File: src/rtl/riscv_pkg.sv
// Shared definitions for the write-back path of the integer register file.
// Holds the requester indices, the requester count and the write request
// record (destination register + data) used by riscv_regs_wb_arb.
package riscv_pkg;

  localparam int unsigned REQ_ALU    = 0;
  localparam int unsigned REQ_LSU    = 1;
  localparam int unsigned NUM_WB_REQ = 2;

  localparam int unsigned WB_ADDR_LENGTH = 5;
  localparam int unsigned WB_WORD_LENGTH = 32;

  typedef struct packed {
    logic [WB_ADDR_LENGTH-1:0] addr;
    logic [WB_WORD_LENGTH-1:0] data;
  } wb_req_t;

endpackage

File: src/rtl/riscv_rr_arb2.sv
// Two-way round-robin arbiter.
// Ports:
//   clk, rst_n : clock, asynchronous active-low reset
//   valid      : per-requester request (bit 0 ALU, bit 1 LSU)
//   advance    : a grant was consumed this cycle; move the pointer to the winner
//   grant      : one-hot (or zero) grant, combinational from valid and rr_last
// rr_last resets to 1 so requester 0 wins the first tie.
module riscv_rr_arb2
  import riscv_pkg::*;
(
  input  logic                  clk,
  input  logic                  rst_n,
  input  logic [NUM_WB_REQ-1:0] valid,
  input  logic                  advance,
  output logic [NUM_WB_REQ-1:0] grant
);

  logic rr_last_q, rr_last_d;

  always_comb begin
    grant = '0;
    unique case (valid)
      2'b01:   grant = 2'b01;
      2'b10:   grant = 2'b10;
      // Tie: favour whoever did not win last time.
      2'b11:   grant = rr_last_q ? 2'b01 : 2'b10;
      default: grant = '0;
    endcase
  end

  always_comb begin
    rr_last_d = rr_last_q;
    if (advance) begin
      rr_last_d = grant[REQ_LSU];
    end
  end

  always_ff @(posedge clk or negedge rst_n) begin
    if (!rst_n) begin
      rr_last_q <= 1'b1;
    end else begin
      rr_last_q <= rr_last_d;
    end
  end

endmodule

File: src/rtl/riscv_regs_wb_arb.sv
// Write-back arbiter and sequencer for the register file's single write port.
// Ports:
//   clk, rst_n                   : clock, asynchronous active-low reset
//   req_valid / req_ready        : per-requester handshake (bit 0 ALU, bit 1 LSU)
//   req_addr0/1, req_data0/1     : destination register and data per requester
//   rf_write_en/addr, rf_data    : registered write to the register file
//   rd_addr1/2, rf_read_data1/2  : read addresses and raw register file data
//   rd_data1/2                   : read data for consumers
// Build option: RISCV_WB_BYPASS_EN forwards the write currently on the port to
// matching read ports; otherwise the read data passes straight through.
module riscv_regs_wb_arb
  import riscv_pkg::*;
#(
  parameter int unsigned WORD_LENGTH = WB_WORD_LENGTH,
  parameter int unsigned ADDR_LENGTH = WB_ADDR_LENGTH
) (
  input  logic                   clk,
  input  logic                   rst_n,
  input  logic [NUM_WB_REQ-1:0]  req_valid,
  output logic [NUM_WB_REQ-1:0]  req_ready,
  input  logic [ADDR_LENGTH-1:0] req_addr0,
  input  logic [ADDR_LENGTH-1:0] req_addr1,
  input  logic [WORD_LENGTH-1:0] req_data0,
  input  logic [WORD_LENGTH-1:0] req_data1,
  output logic                   rf_write_en,
  output logic [ADDR_LENGTH-1:0] rf_write_addr,
  output logic [WORD_LENGTH-1:0] rf_data,
  input  logic [ADDR_LENGTH-1:0] rd_addr1,
  input  logic [ADDR_LENGTH-1:0] rd_addr2,
  input  logic [WORD_LENGTH-1:0] rf_read_data1,
  input  logic [WORD_LENGTH-1:0] rf_read_data2,
  output logic [WORD_LENGTH-1:0] rd_data1,
  output logic [WORD_LENGTH-1:0] rd_data2
);

  logic [NUM_WB_REQ-1:0]  grant;
  logic                   transfer;
  wb_req_t                req_alu, req_lsu, req_sel;

  logic                   rf_write_en_q, rf_write_en_d;
  logic [ADDR_LENGTH-1:0] rf_write_addr_q, rf_write_addr_d;
  logic [WORD_LENGTH-1:0] rf_data_q, rf_data_d;

  riscv_rr_arb2 u_rr_arb2 (
    .clk     (clk),
    .rst_n   (rst_n),
    .valid   (req_valid),
    .advance (transfer),
    .grant   (grant)
  );

  // No grant may be visible while reset is held.
  assign req_ready = grant & {NUM_WB_REQ{rst_n}};
  assign transfer  = |(req_valid & req_ready);

  assign req_alu = '{addr: req_addr0, data: req_data0};
  assign req_lsu = '{addr: req_addr1, data: req_data1};
  assign req_sel = grant[REQ_LSU] ? req_lsu : req_alu;

  always_comb begin
    rf_write_en_d   = 1'b0;
    rf_write_addr_d = rf_write_addr_q;
    rf_data_d       = rf_data_q;
    if (transfer) begin
      // x0 writes are consumed but never reach the register file.
      rf_write_en_d   = (req_sel.addr != '0);
      rf_write_addr_d = req_sel.addr;
      rf_data_d       = req_sel.data;
    end
  end

  always_ff @(posedge clk or negedge rst_n) begin
    if (!rst_n) begin
      rf_write_en_q   <= 1'b0;
      rf_write_addr_q <= '0;
      rf_data_q       <= '0;
    end else begin
      rf_write_en_q   <= rf_write_en_d;
      rf_write_addr_q <= rf_write_addr_d;
      rf_data_q       <= rf_data_d;
    end
  end

  assign rf_write_en   = rf_write_en_q;
  assign rf_write_addr = rf_write_addr_q;
  assign rf_data       = rf_data_q;

`ifdef RISCV_WB_BYPASS_EN
  // Covers the cycle where the write is on the port but not yet committed.
  always_comb begin
    rd_data1 = rf_read_data1;
    rd_data2 = rf_read_data2;
    if (rf_write_en_q && (rd_addr1 == rf_write_addr_q) && (rd_addr1 != '0)) begin
      rd_data1 = rf_data_q;
    end
    if (rf_write_en_q && (rd_addr2 == rf_write_addr_q) && (rd_addr2 != '0)) begin
      rd_data2 = rf_data_q;
    end
  end
`else
  assign rd_data1 = rf_read_data1;
  assign rd_data2 = rf_read_data2;
`endif

endmodule

File: config.mk
export PLATFORM = ihp-sg13g2
export DESIGN_NAME = riscv_regs_wb_arb
export DESIGN_NICKNAME = d
export VERILOG_FILES = /design/src/rtl/riscv_pkg.sv /design/src/rtl/riscv_rr_arb2.sv /design/src/rtl/riscv_regs_wb_arb.sv
export SDC_FILE = /design/constraint.sdc
export NUM_CORES = 1
export LEC_CHECK = 0
export BUFFER_PORTS_ARGS = -buffer_cell sg13g2_buf_2
export CAP_MARGIN = 20
export CORE_MARGIN = 20
export CORE_UTILIZATION = 38
export CTS_CLUSTER_DIAMETER = 40
export CTS_CLUSTER_SIZE = 5
export DETAILED_ROUTE_END_ITERATION = 8
export PLACE_DENSITY = 0.87
export SYNTH_ARGS = -nofsm -noshare
export SYNTH_HDL_FRONTEND = slang
export SYNTH_HIERARCHICAL = 1
export SYNTH_SLANG_ARGS = --single-unit
File: constraint.sdc
create_clock -name clk -period 1.5 [get_ports clk]
set_input_delay 0.075 -clock clk [delete_from_list [all_inputs] [get_ports clk]]
set_output_delay 0.075 -clock clk [all_outputs]
set_load 0.005 [all_outputs]
== After elaboration in Yosys (flattened, before gate mapping) ==
Index checks and enable logic that the tools add are counted.

* Bits in registers: 39
* Bits in latches: 0
* Memory bits (writable): 0
* ROM bits: 0
* Input port bits: 152
* Word-level logic and storage cells: 15
* Memories: 0

* Add/subtract/negate cells: 0
* $mul: 0
* Divide/modulo/power cells: 0
* Order comparisons: 0
* Eq/ne operators: 3
* Shifts and indexed selects: 0
* Mux-type cells: 4
* Bitwise logic cells: 2
* Reduce and logical (&&, ||, !) cells: 2

{| class="wikitable"
|+ Operators by type and width
! operator !! number
|-
| 37-bit 2-to-1 mux || 1
|-
| 2-bit one-hot mux with 3 select lines || 1
|-
| 5-bit nonzero test || 1
|-
| 2-bit bitwise AND || 2
|-
| 2-bit == test (second input constant) || 2
|-
| 2-bit by 1-bit == test with 1-bit output (second input constant) || 1
|-
| 2-bit 2-to-1 mux || 1
|-
| 2-bit OR reduction || 1
|-
| 1-bit 2-to-1 mux || 1
|}

== Longest topological paths before layout ==
Gate-level depths: netlist of run 1.

* Depth after elaboration: 6
* Gate-level depth with buffers: 10
* Depth with buffers taken out: 7

== Modules after synthesis ==
Netlist of run 1, hierarchy kept.

{| class="wikitable"
|+ By module, submodules not included
! module !! times used !! cells each !! area an instance (µm²) !! sequential area each (µm²)
|-
| riscv_regs_wb_arb || 1 || 195 || 3890.0 || 1861.6
|-
| riscv_rr_arb2 || 1 || 8 || 107.0 || 49.0
|}

== Least setup slack after synthesis of run 1 ==
No wires, ideal clock.

* Path kind: reg-to-reg
* Start: register u_rr_arb2.rr_last_q
* End: register u_rr_arb2.rr_last_q
* Arrival: 947 ps
* Path slack: 431 ps
* Stages on the path, launching flop included: 11
* Period minus slack after synthesis: 1069 ps
* Path through: dfrbpq_1 > nand2b_1 > and2_1 > buf_8 > a22oi_1 > nand2b_2 > buf_8 > buf_8 > inv_1 > and2_1 > a21oi_1

* Longest elaborated chain between the ends: 5

{| class="wikitable"
|+ Ends and longest elaborated chain
! item !! line !! RTL
|-
| start, declared || riscv_rr_arb2.sv:18 || <nowiki>logic rr_last_q, rr_last_d;</nowiki>
|-
| start signal, assigned || riscv_rr_arb2.sv:42 || <nowiki>rr_last_q <= rr_last_d;</nowiki>
|-
| 2-bit 2-to-1 mux || riscv_rr_arb2.sv:26 || <nowiki>2'b11: grant = rr_last_q ? 2'b01 : 2'b10;</nowiki>
|-
| 2-bit one-hot mux with 3 select lines || riscv_rr_arb2.sv:22 || <nowiki>unique case (valid)</nowiki>
|-
| via grant[1] || riscv_regs_wb_arb.sv:36 || <nowiki>logic [NUM_WB_REQ-1:0] grant;</nowiki>
|-
| 2-bit bitwise AND || riscv_regs_wb_arb.sv:53 || <nowiki>assign req_ready = grant & {NUM_WB_REQ{rst_n}};</nowiki>
|-
| 2-bit bitwise AND || riscv_regs_wb_arb.sv:54 || <nowiki>assign transfer = |(req_valid & req_ready);</nowiki>
|-
| 2-bit OR reduction || riscv_regs_wb_arb.sv:54 ||
|-
| via transfer || riscv_regs_wb_arb.sv:37 || <nowiki>logic transfer;</nowiki>
|}

The timed path passes the listed nets, and every way through them passes these cells.
A chain may end at the register's enable or synchronous reset.

== Worst setup path after layout of run 1 ==
* Start: register u_rr_arb2.rr_last_q
* End: register rf_data_q[5] (netlist: rf_data[5])

* Longest elaborated chain between the ends: 5
* Elaborated cells between the ends (all ways): 6

{| class="wikitable"
|+ Ends and longest elaborated chain
! item !! line !! RTL
|-
| 2-bit 2-to-1 mux (*) || riscv_rr_arb2.sv:26 ||
|-
| 2-bit one-hot mux with 3 select lines (*) || riscv_rr_arb2.sv:22 ||
|-
| via grant[1] || riscv_regs_wb_arb.sv:36 ||
|-
| 2-bit bitwise AND || riscv_regs_wb_arb.sv:53 ||
|-
| 2-bit bitwise AND || riscv_regs_wb_arb.sv:54 ||
|-
| 2-bit OR reduction || riscv_regs_wb_arb.sv:54 ||
|-
| end signal, assigned || riscv_regs_wb_arb.sv:80 || <nowiki>rf_data_q <= rf_data_d;</nowiki>
|-
| end, declared || riscv_regs_wb_arb.sv:42 || <nowiki>logic [WORD_LENGTH-1:0] rf_data_q, rf_data_d;</nowiki>
|}

The timed path passes the listed nets; every way through them passes the cells marked *.

==> results of run 1 <==
[cell type report]
class | count | share of cell area, %
repair buffers | 136 | 25.5
inverters | 2 | 0.229
clock buffers | 9 | 2.74
multi-input cells | 89 | 31.3
clock inverters | 1 | 0.114
flip-flops and latches | 39 | 40.1
[stage by stage]
step	hold slack [ps]	util, %	instances	total power [mW]
floorplan	172	-	203	2.30
global placement	150	46.0	266	2.64
detailed placement	150	46.0	266	2.67
CTS	48.6	47.4	276	3.13
global route	46.9	47.4	276	3.23
finish	56.9	47.4	276	3.09
[worst max-delay path, cell delays in order (launching register included)]
cell,delay (ps)
sg13g2_dfrbpq_1,200
sg13g2_nand2b_1,90
sg13g2_and2_1,190
sg13g2_buf_1,170
sg13g2_buf_1,240
sg13g2_mux2_1,220
sg13g2_mux2_1,120
[synth_stat cells]
cell,number
sg13g2_buf_1,67
sg13g2_dfrbpq_1,39
sg13g2_nor2_1,2
sg13g2_buf_8,3
sg13g2_nor2b_1,1
sg13g2_mux2_1,74
sg13g2_and2_1,4
sg13g2_nor4_1,2
sg13g2_a221oi_1,1
sg13g2_buf_2,3
sg13g2_inv_1,2
sg13g2_nand2b_2,1
sg13g2_a22oi_1,1
sg13g2_a21oi_1,2
sg13g2_nand2b_1,1
[state kept, by name, summed over array words and instances, names as in the netlist]
signal	flops
rf_write_addr	5
rf_write_en	1
rf_data	32
u_rr_arb2/rr_last_q	1
[per-layer routing]
layer   up-vias  part of all wire (%)  wire (µm)  GRT usage, %
Metal5        -                     0          0             0
Metal4        0                   1.8        174         0.700
Metal3       47                    49       4670          10.8
Metal2      667                    49       4610          14.1
Metal1      809                     -          -             -
[power by group]
group	switching [mW]	internal (mW)	total (mW)
clock network	0.227	0.222	0.449
registers	0.0997	1.81	1.91
logic	0.260	0.466	0.726
[cells by family after synthesis]
kind of cell,synth area share (%)
buffers and inverters,14.9
multiplexers,33.6
AO/OA/AOI/OAI,1.09
AND/OR/NAND/NOR,2.63
flip-flops,47.8
[final timing paths]
kind / end / start / slack [ps] / cells past startpoint
max in group asynchronous: rf_data[30] / rst_n / 770 / 4
max: rf_data[5] / u_rr_arb2/rr_last_q / 160 / 6
max reg2reg: rf_data[5] / u_rr_arb2/rr_last_q / 160 / 6
min reg2reg: rf_data[30] / rf_data[30] / 320 / 1
min: u_rr_arb2/rr_last_q / req_valid[0] / 60 / 3
min in group asynchronous: rf_data[18] / rst_n / 80 / 1
==> insert_results.sql, run 1 <==
INSERT INTO impl_metrics (metric_group, metric, value, unit) VALUES
('timing', 'rsz_0062_raised_after_global_routing', 'no', ''),
('cts', 'tritoncts', 'built', ''),
('timing', 'layout_setup_ws', '156', 'ps'),
('timing', 'max_freq', '744', 'MHz'),
('global_routing', 'antenna_found_initial', '0', ''),
('status', 'status', 'completed', ''),
('layout', 'multi_input_area', '0.00149', 'mm²'),
('timing', 'fin_skew', '3.74', 'ps'),
('yosys', 'synth.ff_latch_count', '39', ''),
('floorplan', 'chipWidth', '143', 'µm'),
('layout', 'regArea', '0.00191', 'mm²'),
('timing', 'final_max_slew_viol_count', '0', ''),
('placement', 'pre_cts_slack', '142', 'ps'),
('yosys', 'synth_area_leader_cell', 'sg13g2_dfrbpq_1', ''),
('cts', 'cts_post_setup_buffers_inserted', '0', ''),
('layout', 'layout-area-overhead-vs-synth', '19.1', '%'),
('yosys', 'count_of_cell_types_in_the_netlist', '15', ''),
('placement', 'detailed_place.area', '0.00462', 'mm²'),
('layout', 'final_layout_size_suffix_gt1_share', '47.5', '%'),
('detailed_routing', 'ant_nets', '0', ''),
('yosys', 'synth_area', '0.00400', 'mm²'),
('layout', 'count_of_inserted_antenna_diode_cells', '0', ''),
('cts', 'total_clock_buffers_created_by_cts', '9', ''),
('yosys', 'largest_cells_by_area_after_synthesis', 'sg13g2_dfrbpq_1 48%, sg13g2_mux2_1 34%, sg13g2_buf_1 12%, sg13g2_buf_8 1.8%, sg13g2_and2_1 0.91%', ''),
('timing', 'hold_viol', '0', ''),
('timing', 'drv_fanout', '0', ''),
('detailed_routing', 'route.detailed.drc', '0', ''),
('power_and_ir_drop', 'p_leak', '362', 'nW'),
('placement', 'placement.io_buffers', '117', ''),
('floorplan', 'area_of_the_core', '0.0100', 'mm²'),
('min_path', 'type_of_the_most_critical_hold_path', 'input port to flop', ''),
('critical_path', 'setup.worst_path.end_class', 'flop', ''),
('critical_path', 'timing.critical_path.from_type', 'flop', ''),
('global_routing', 'gr-usage-all-layers', '6.30', '%'),
('detailed_routing', 'viasPerCell', '5.52', ''),
('cts', 'worst_skew_pair.late_latency', '220', 'ps'),
('critical_path', 'critPathKind', 'flop to flop', ''),
('detailed_routing', 'final_routed_wirelength_across_all_metal_layers', '9460', 'µm'),
('timing', 'fin_crit', '1340', 'ps'),
('floorplan', 'io_pins', '256', ''),
('layout', 'final_nets', '429', ''),
('yosys', 'avgSynthCellArea', '19.7', 'µm²'),
('detailed_routing', 'vias', '1523', ''),
('global_routing', 'via_count_of_the_first_global_routing_pass', '1807', ''),
('detailed_routing', 'drt_pre_antenna_iters', '4', ''),
('floorplan', 'die-area', '0.0203', 'mm²'),
('cts', 'cts_hold_buf', '0', ''),
('yosys', 'sequential_fraction_of_the_synthesis_area', '47.8', '%'),
('cts', 'htreeDepth', '3', ''),
('power_and_ir_drop', 'ir_drop', '5.02', 'mV'),
('global_routing', 'grt-ovfl-total', '0', ''),
('layout', 'layout.cell_area.non_filler', '0.00476', 'mm²'),
('power_and_ir_drop', 'power_density', '648', 'mW/mm²'),
('floorplan', 'start_util', '39.8', '%'),
('yosys', 'synth.net_count', '355', ''),
('cts', 'cts-root-buf', 'sg13g2_buf_4', ''),
('detailed_routing', 'drt_iter0_markers', '63', ''),
('floorplan', 'std_cell_rows', '26', ''),
('critical_path', 'worst-path-max-fanout', '8', ''),
('job', 'max-cap-violations', '0', ''),
('layout', 'layout_common_cells', '120 x sg13g2_buf_2, 74 x sg13g2_mux2_1, 39 x sg13g2_dfrbpq_1, 15 x sg13g2_buf_1, 10 x sg13g2_buf_4', ''),
('yosys', 'post_synth_inst_count', '203', ''),
('placement', 'gp_congestion', '0.516', ''),
('timing', 'setup_total_negative_slack', '0', 'ps'),
('yosys', 'synth-warning-count', '4', ''),
('floorplan', 'taps', '0', ''),
('layout', 'final_common_cell', 'sg13g2_buf_2', ''),
('layout', 'n_fill_cell', '593', ''),
('cts', 'bufs_on_longest_clock_path', '2', ''),
('timing', 'timing.final.crit_share', '89.6', '%'),
('placement', 'post-dp-hpwl', '8160', 'µm');
Power figures use the tool's default switching activity.
==> run 2: changes to the inputs <==
- CORE_UTILIZATION: 38 -> 40
- SYNTH_HIERARCHICAL: 1 -> unset
==> insert_results.sql, run 2 <==
INSERT INTO impl_metrics (metric_group, metric, value, unit) VALUES
('status', 'status', 'completed', ''),
('power_and_ir_drop', 'p_leak', '386', 'nW'),
('detailed_routing', 'drt_iter0_markers', '96', ''),
('layout', 'layout-area-overhead-vs-synth', '13.0', '%'),
('yosys', 'post-synth-top-area-fraction', '41.5', '%'),
('yosys', 'synth.net_count', '481', ''),
('power_and_ir_drop', 'power_density', '484', 'mW/mm²'),
('global_routing', 'via_count_of_the_first_global_routing_pass', '2412', ''),
('layout', 'count_of_inserted_antenna_diode_cells', '0', ''),
('min_path', 'hold_path.startpoint', 'req_data0[16]', ''),
('cts', 'htreeDepth', '3', ''),
('timing', 'fin_crit', '1220', 'ps'),
('yosys', 'count_of_cell_types_in_the_netlist', '19', ''),
('global_routing', 'maximum_number_of_pins_on_one_net_before_global_route_repair', '9', ''),
('layout', 'final_common_cell', 'sg13g2_buf_2', ''),
('timing', 'setup_viol_count_final', '0', ''),
('yosys', 'synth_area_leader_cell', 'sg13g2_dfrbpq_1', ''),
('timing', 'max_freq', '818', 'MHz'),
('yosys', 'synthTopCellsByCount', '72 x sg13g2_buf_1, 39 x sg13g2_a21oi_1, 39 x sg13g2_dfrbpq_1', ''),
('critical_path', 'reg2regPathDepth', '5', ''),
('yosys', 'largest_cells_by_area_after_synthesis', 'sg13g2_dfrbpq_1 42%, sg13g2_buf_1 11%, sg13g2_a22oi_1 8.7%, sg13g2_a21oi_1 7.7%, sg13g2_o21ai_1 7.5%', ''),
('power_and_ir_drop', 'ir_drop', '3.54', 'mV'),
('yosys', 'synth-warning-count', '1', ''),
('timing', 'final_max_slew_viol_count', '0', ''),
('cts', 'cts_hold_buf', '0', ''),
('layout', 'final_layout_size_suffix_gt1_share', '32.1', '%'),
('yosys', 'sequential_fraction_of_the_synthesis_area', '41.5', '%'),
('placement', 'detailed_place.area', '0.00506', 'mm²'),
('detailed_routing', 'detailroute.wirelength.metal3', '4640', 'µm'),
('critical_path', 'crit_required', '1420', 'ps'),
('cts', 'total_clock_buffers_created_by_cts', '9', ''),
('critical_path', 'critPathKind', 'flop to output port', ''),
('critical_path', 'setup.worst_path.end_class', 'output port', ''),
('global_routing', 'grt_pass1_wl', '16300', 'µm'),
('timing', 'setup_total_negative_slack', '0', 'ps'),
('detailed_routing', 'avgRoutedWirePerCell', '26.0', 'µm'),
('cts', 'clk_pin_slew_worst_paths', '40', 'ps'),
('cts', 'worst_skew_pair.late_latency', '220', 'ps'),
('cts', 'cts_post_setup_buffers_inserted', '0', ''),
('timing', 'tightestPinTransition', '314', 'ps'),
('yosys', 'avgSynthCellArea', '14.0', 'µm²'),
('detailed_routing', 'vias', '2339', ''),
('timing', 'rsz_0062_raised_after_global_routing', 'no', ''),
('detailed_routing', 'route.detailed.drc', '0', ''),
('floorplan', 'taps', '0', ''),
('floorplan', 'die-area', '0.0217', 'mm²'),
('yosys', 'post_synth_inst_count', '329', ''),
('cts', 'cts-root-buf', 'sg13g2_buf_4', ''),
('cts', 'tritoncts', 'built', ''),
('detailed_routing', 'ant_nets', '0', ''),
('detailed_routing', 'drt_pre_antenna_iters', '4', ''),
('min_path', 'min_delay_worst_endpoint', 'rf_data[16]', ''),
('yosys', 'synth.ff_latch_count', '39', ''),
('floorplan', 'area_of_the_core', '0.0109', 'mm²'),
('cts', 'cts-resized-gates', '0', ''),
('floorplan', 'start_util', '42.1', '%'),
('timing', 'hold_viol', '0', ''),
('layout', 'largest_reg_flops', '32', ''),
('global_routing', 'grt-ovfl-total', '0', ''),
('placement', 'gp_congestion', '0.561', ''),
('critical_path', 'timing.critical_path.from_type', 'flop', ''),
('min_path', 'hold_depth', '3', ''),
('timing', 'timing.max_slew.rel_slack', '87.5', '%'),
('critical_path', 'regToRegStartpoint', 'u_rr_arb2.rr_last_q', ''),
('timing', 'fin_worst_hold_slack', '25.2', 'ps'),
('yosys', 'synth_area', '0.00460', 'mm²'),
('floorplan', 'die_extent_in_y', '147', 'µm'),
('power_and_ir_drop', 'total_power', '2.52', 'mW'),
('detailed_routing', 'route.layer.metal2.wl', '5740', 'µm'),
('critical_path', 'worst_ep_arrival_time', '1150', 'ps'),
('job', 'max-cap-violations', '0', ''),
('floorplan', 'chipWidth', '147', 'µm'),
('detailed_routing', 'dr_wl_metal4', '297', 'µm'),
('layout', 'final_nets', '564', ''),
('placement', 'post-dp-hpwl', '8960', 'µm'),
('floorplan', 'std_cell_rows', '27', ''),
('timing', 'fin_skew', '3.35', 'ps'),
('timing', 'drv_fanout', '0', ''),
('critical_path', 'worst-path-max-fanout', '8', ''),
('layout', 'layout_common_cells', '122 x sg13g2_buf_2, 39 x sg13g2_a21oi_1, 39 x sg13g2_inv_1, 39 x sg13g2_buf_1, 39 x sg13g2_dfrbpq_1', ''),
('yosys', 'synth.most_common_cell', 'sg13g2_buf_1', ''),
('global_routing', 'gr-usage-all-layers', '6.77', '%'),
('detailed_routing', 'dr.max_layer_used', 'Metal4', ''),
('layout', 'layout.cell_area.non_filler', '0.00520', 'mm²'),
('placement', 'placement.io_buffers', '117', ''),
('floorplan', 'io_pins', '256', ''),
('cts', 'cts_num_sinks', '39', ''),
('timing', 'timing.final.crit_share', '81.5', '%'),
('detailed_routing', 'final_routed_wirelength_across_all_metal_layers', '10700', 'µm'),
('critical_path', 'worst-r2r-setup-slack', '350', 'ps'),
('yosys', 'synth-main-ff-cell', 'sg13g2_dfrbpq_1', ''),
('global_routing', 'antenna_found_initial', '0', ''),
('min_path', 'type_of_the_most_critical_hold_path', 'input port to flop', ''),
('critical_path', 'critical_path.reg2reg.endpoint', 'rf_data[14]', ''),
('detailed_routing', 'viasPerCell', '5.69', ''),
('layout', 'n_fill_cell', '681', ''),
('cts', 'bufs_on_longest_clock_path', '2', '');
run 2: changes by cell type after synthesis, moves of 2 or more:
| cell | previous run | this run |
|---|---|---|
| sg13g2_buf_16 | 0 | 4 |
| sg13g2_a21oi_1 | 2 | 39 |
| sg13g2_buf_8 | 3 | 5 |
| sg13g2_nor2b_1 | 1 | 3 |
| sg13g2_o21ai_1 | 0 | 38 |
| sg13g2_and2_1 | 4 | 37 |
| sg13g2_inv_1 | 2 | 38 |
| sg13g2_buf_1 | 67 | 72 |
| sg13g2_buf_4 | 0 | 7 |
| sg13g2_a22oi_1 | 1 | 37 |
| sg13g2_mux2_1 | 74 | 0 |
run 2: cell type report:
class	instances	area [µm²]	share of cell area, %
inverter	38	207	3.98
multi-input combinational	162	1540	29.7
sequential	39	1910	36.7
timing repair buffer	162	1400	27.0
clock inverter	1	5.44	0.105
clock buffer	9	131	2.51
run 2: cell families (layout without fill, tap and decap cells):
kind of cell	after synthesis	in the layout	synth area share, %
AO/OA/AOI/OAI	115	115	24.2
AND/OR/NAND/NOR	47	47	9.27
buffers and inverters	128	210	25.0
flip-flops	39	39	41.5
run 2: critical path: stages, from the launching register on:
cell and delay [ps]:
sg13g2_dfrbpq_1 200, sg13g2_nand2b_1 240, sg13g2_buf_4 170, sg13g2_buf_2 120, sg13g2_a21oi_1 100, sg13g2_buf_2 100
run 2: worst max-delay path by stage:
| stage | startpoint | depth (start not counted) | slack [ps] | end |
|---|---|---|---|---|
| after floorplan | u_rr_arb2.rr_last_q | 5 | 740 | rf_data[10] |
| after global placement | req_valid[1] | 6 | 340 | rf_data[8] |
| after detailed placement | u_rr_arb2.rr_last_q | 5 | 290 | rf_data[14] |
| after CTS | u_rr_arb2.rr_last_q | 5 | 250 | req_ready[0] |
| after global routing | u_rr_arb2.rr_last_q | 5 | 170 | req_ready[0] |
| final | u_rr_arb2.rr_last_q | 5 | 280 | req_ready[0] |
run 2: layer usage:
metal | up-vias | track usage, %
Metal1 | 1232 | -
Metal4 | 0 | 0.342
Metal3 | 78 | 10.4
Metal5 | - | 0
Metal2 | 1029 | 17.2
run 2: report_power, final:
group / switching [mW] / internal, mW
combinational: 0.249 / 0.235
sequential: 0.0463 / 1.55
clock: 0.217 / 0.221
total: 0.513 / 2.01
run 2: stage by stage:
stage / instances / worst slack [ps] / utilization, %
after global routing: 411 / 175 / 47.6
after global placement: 401 / 338 / 46.4
final: 411 / 278 / 47.6
after detailed placement: 401 / 290 / 46.4
after CTS: 411 / 254 / 47.6
after floorplan: 329 / 741 / -
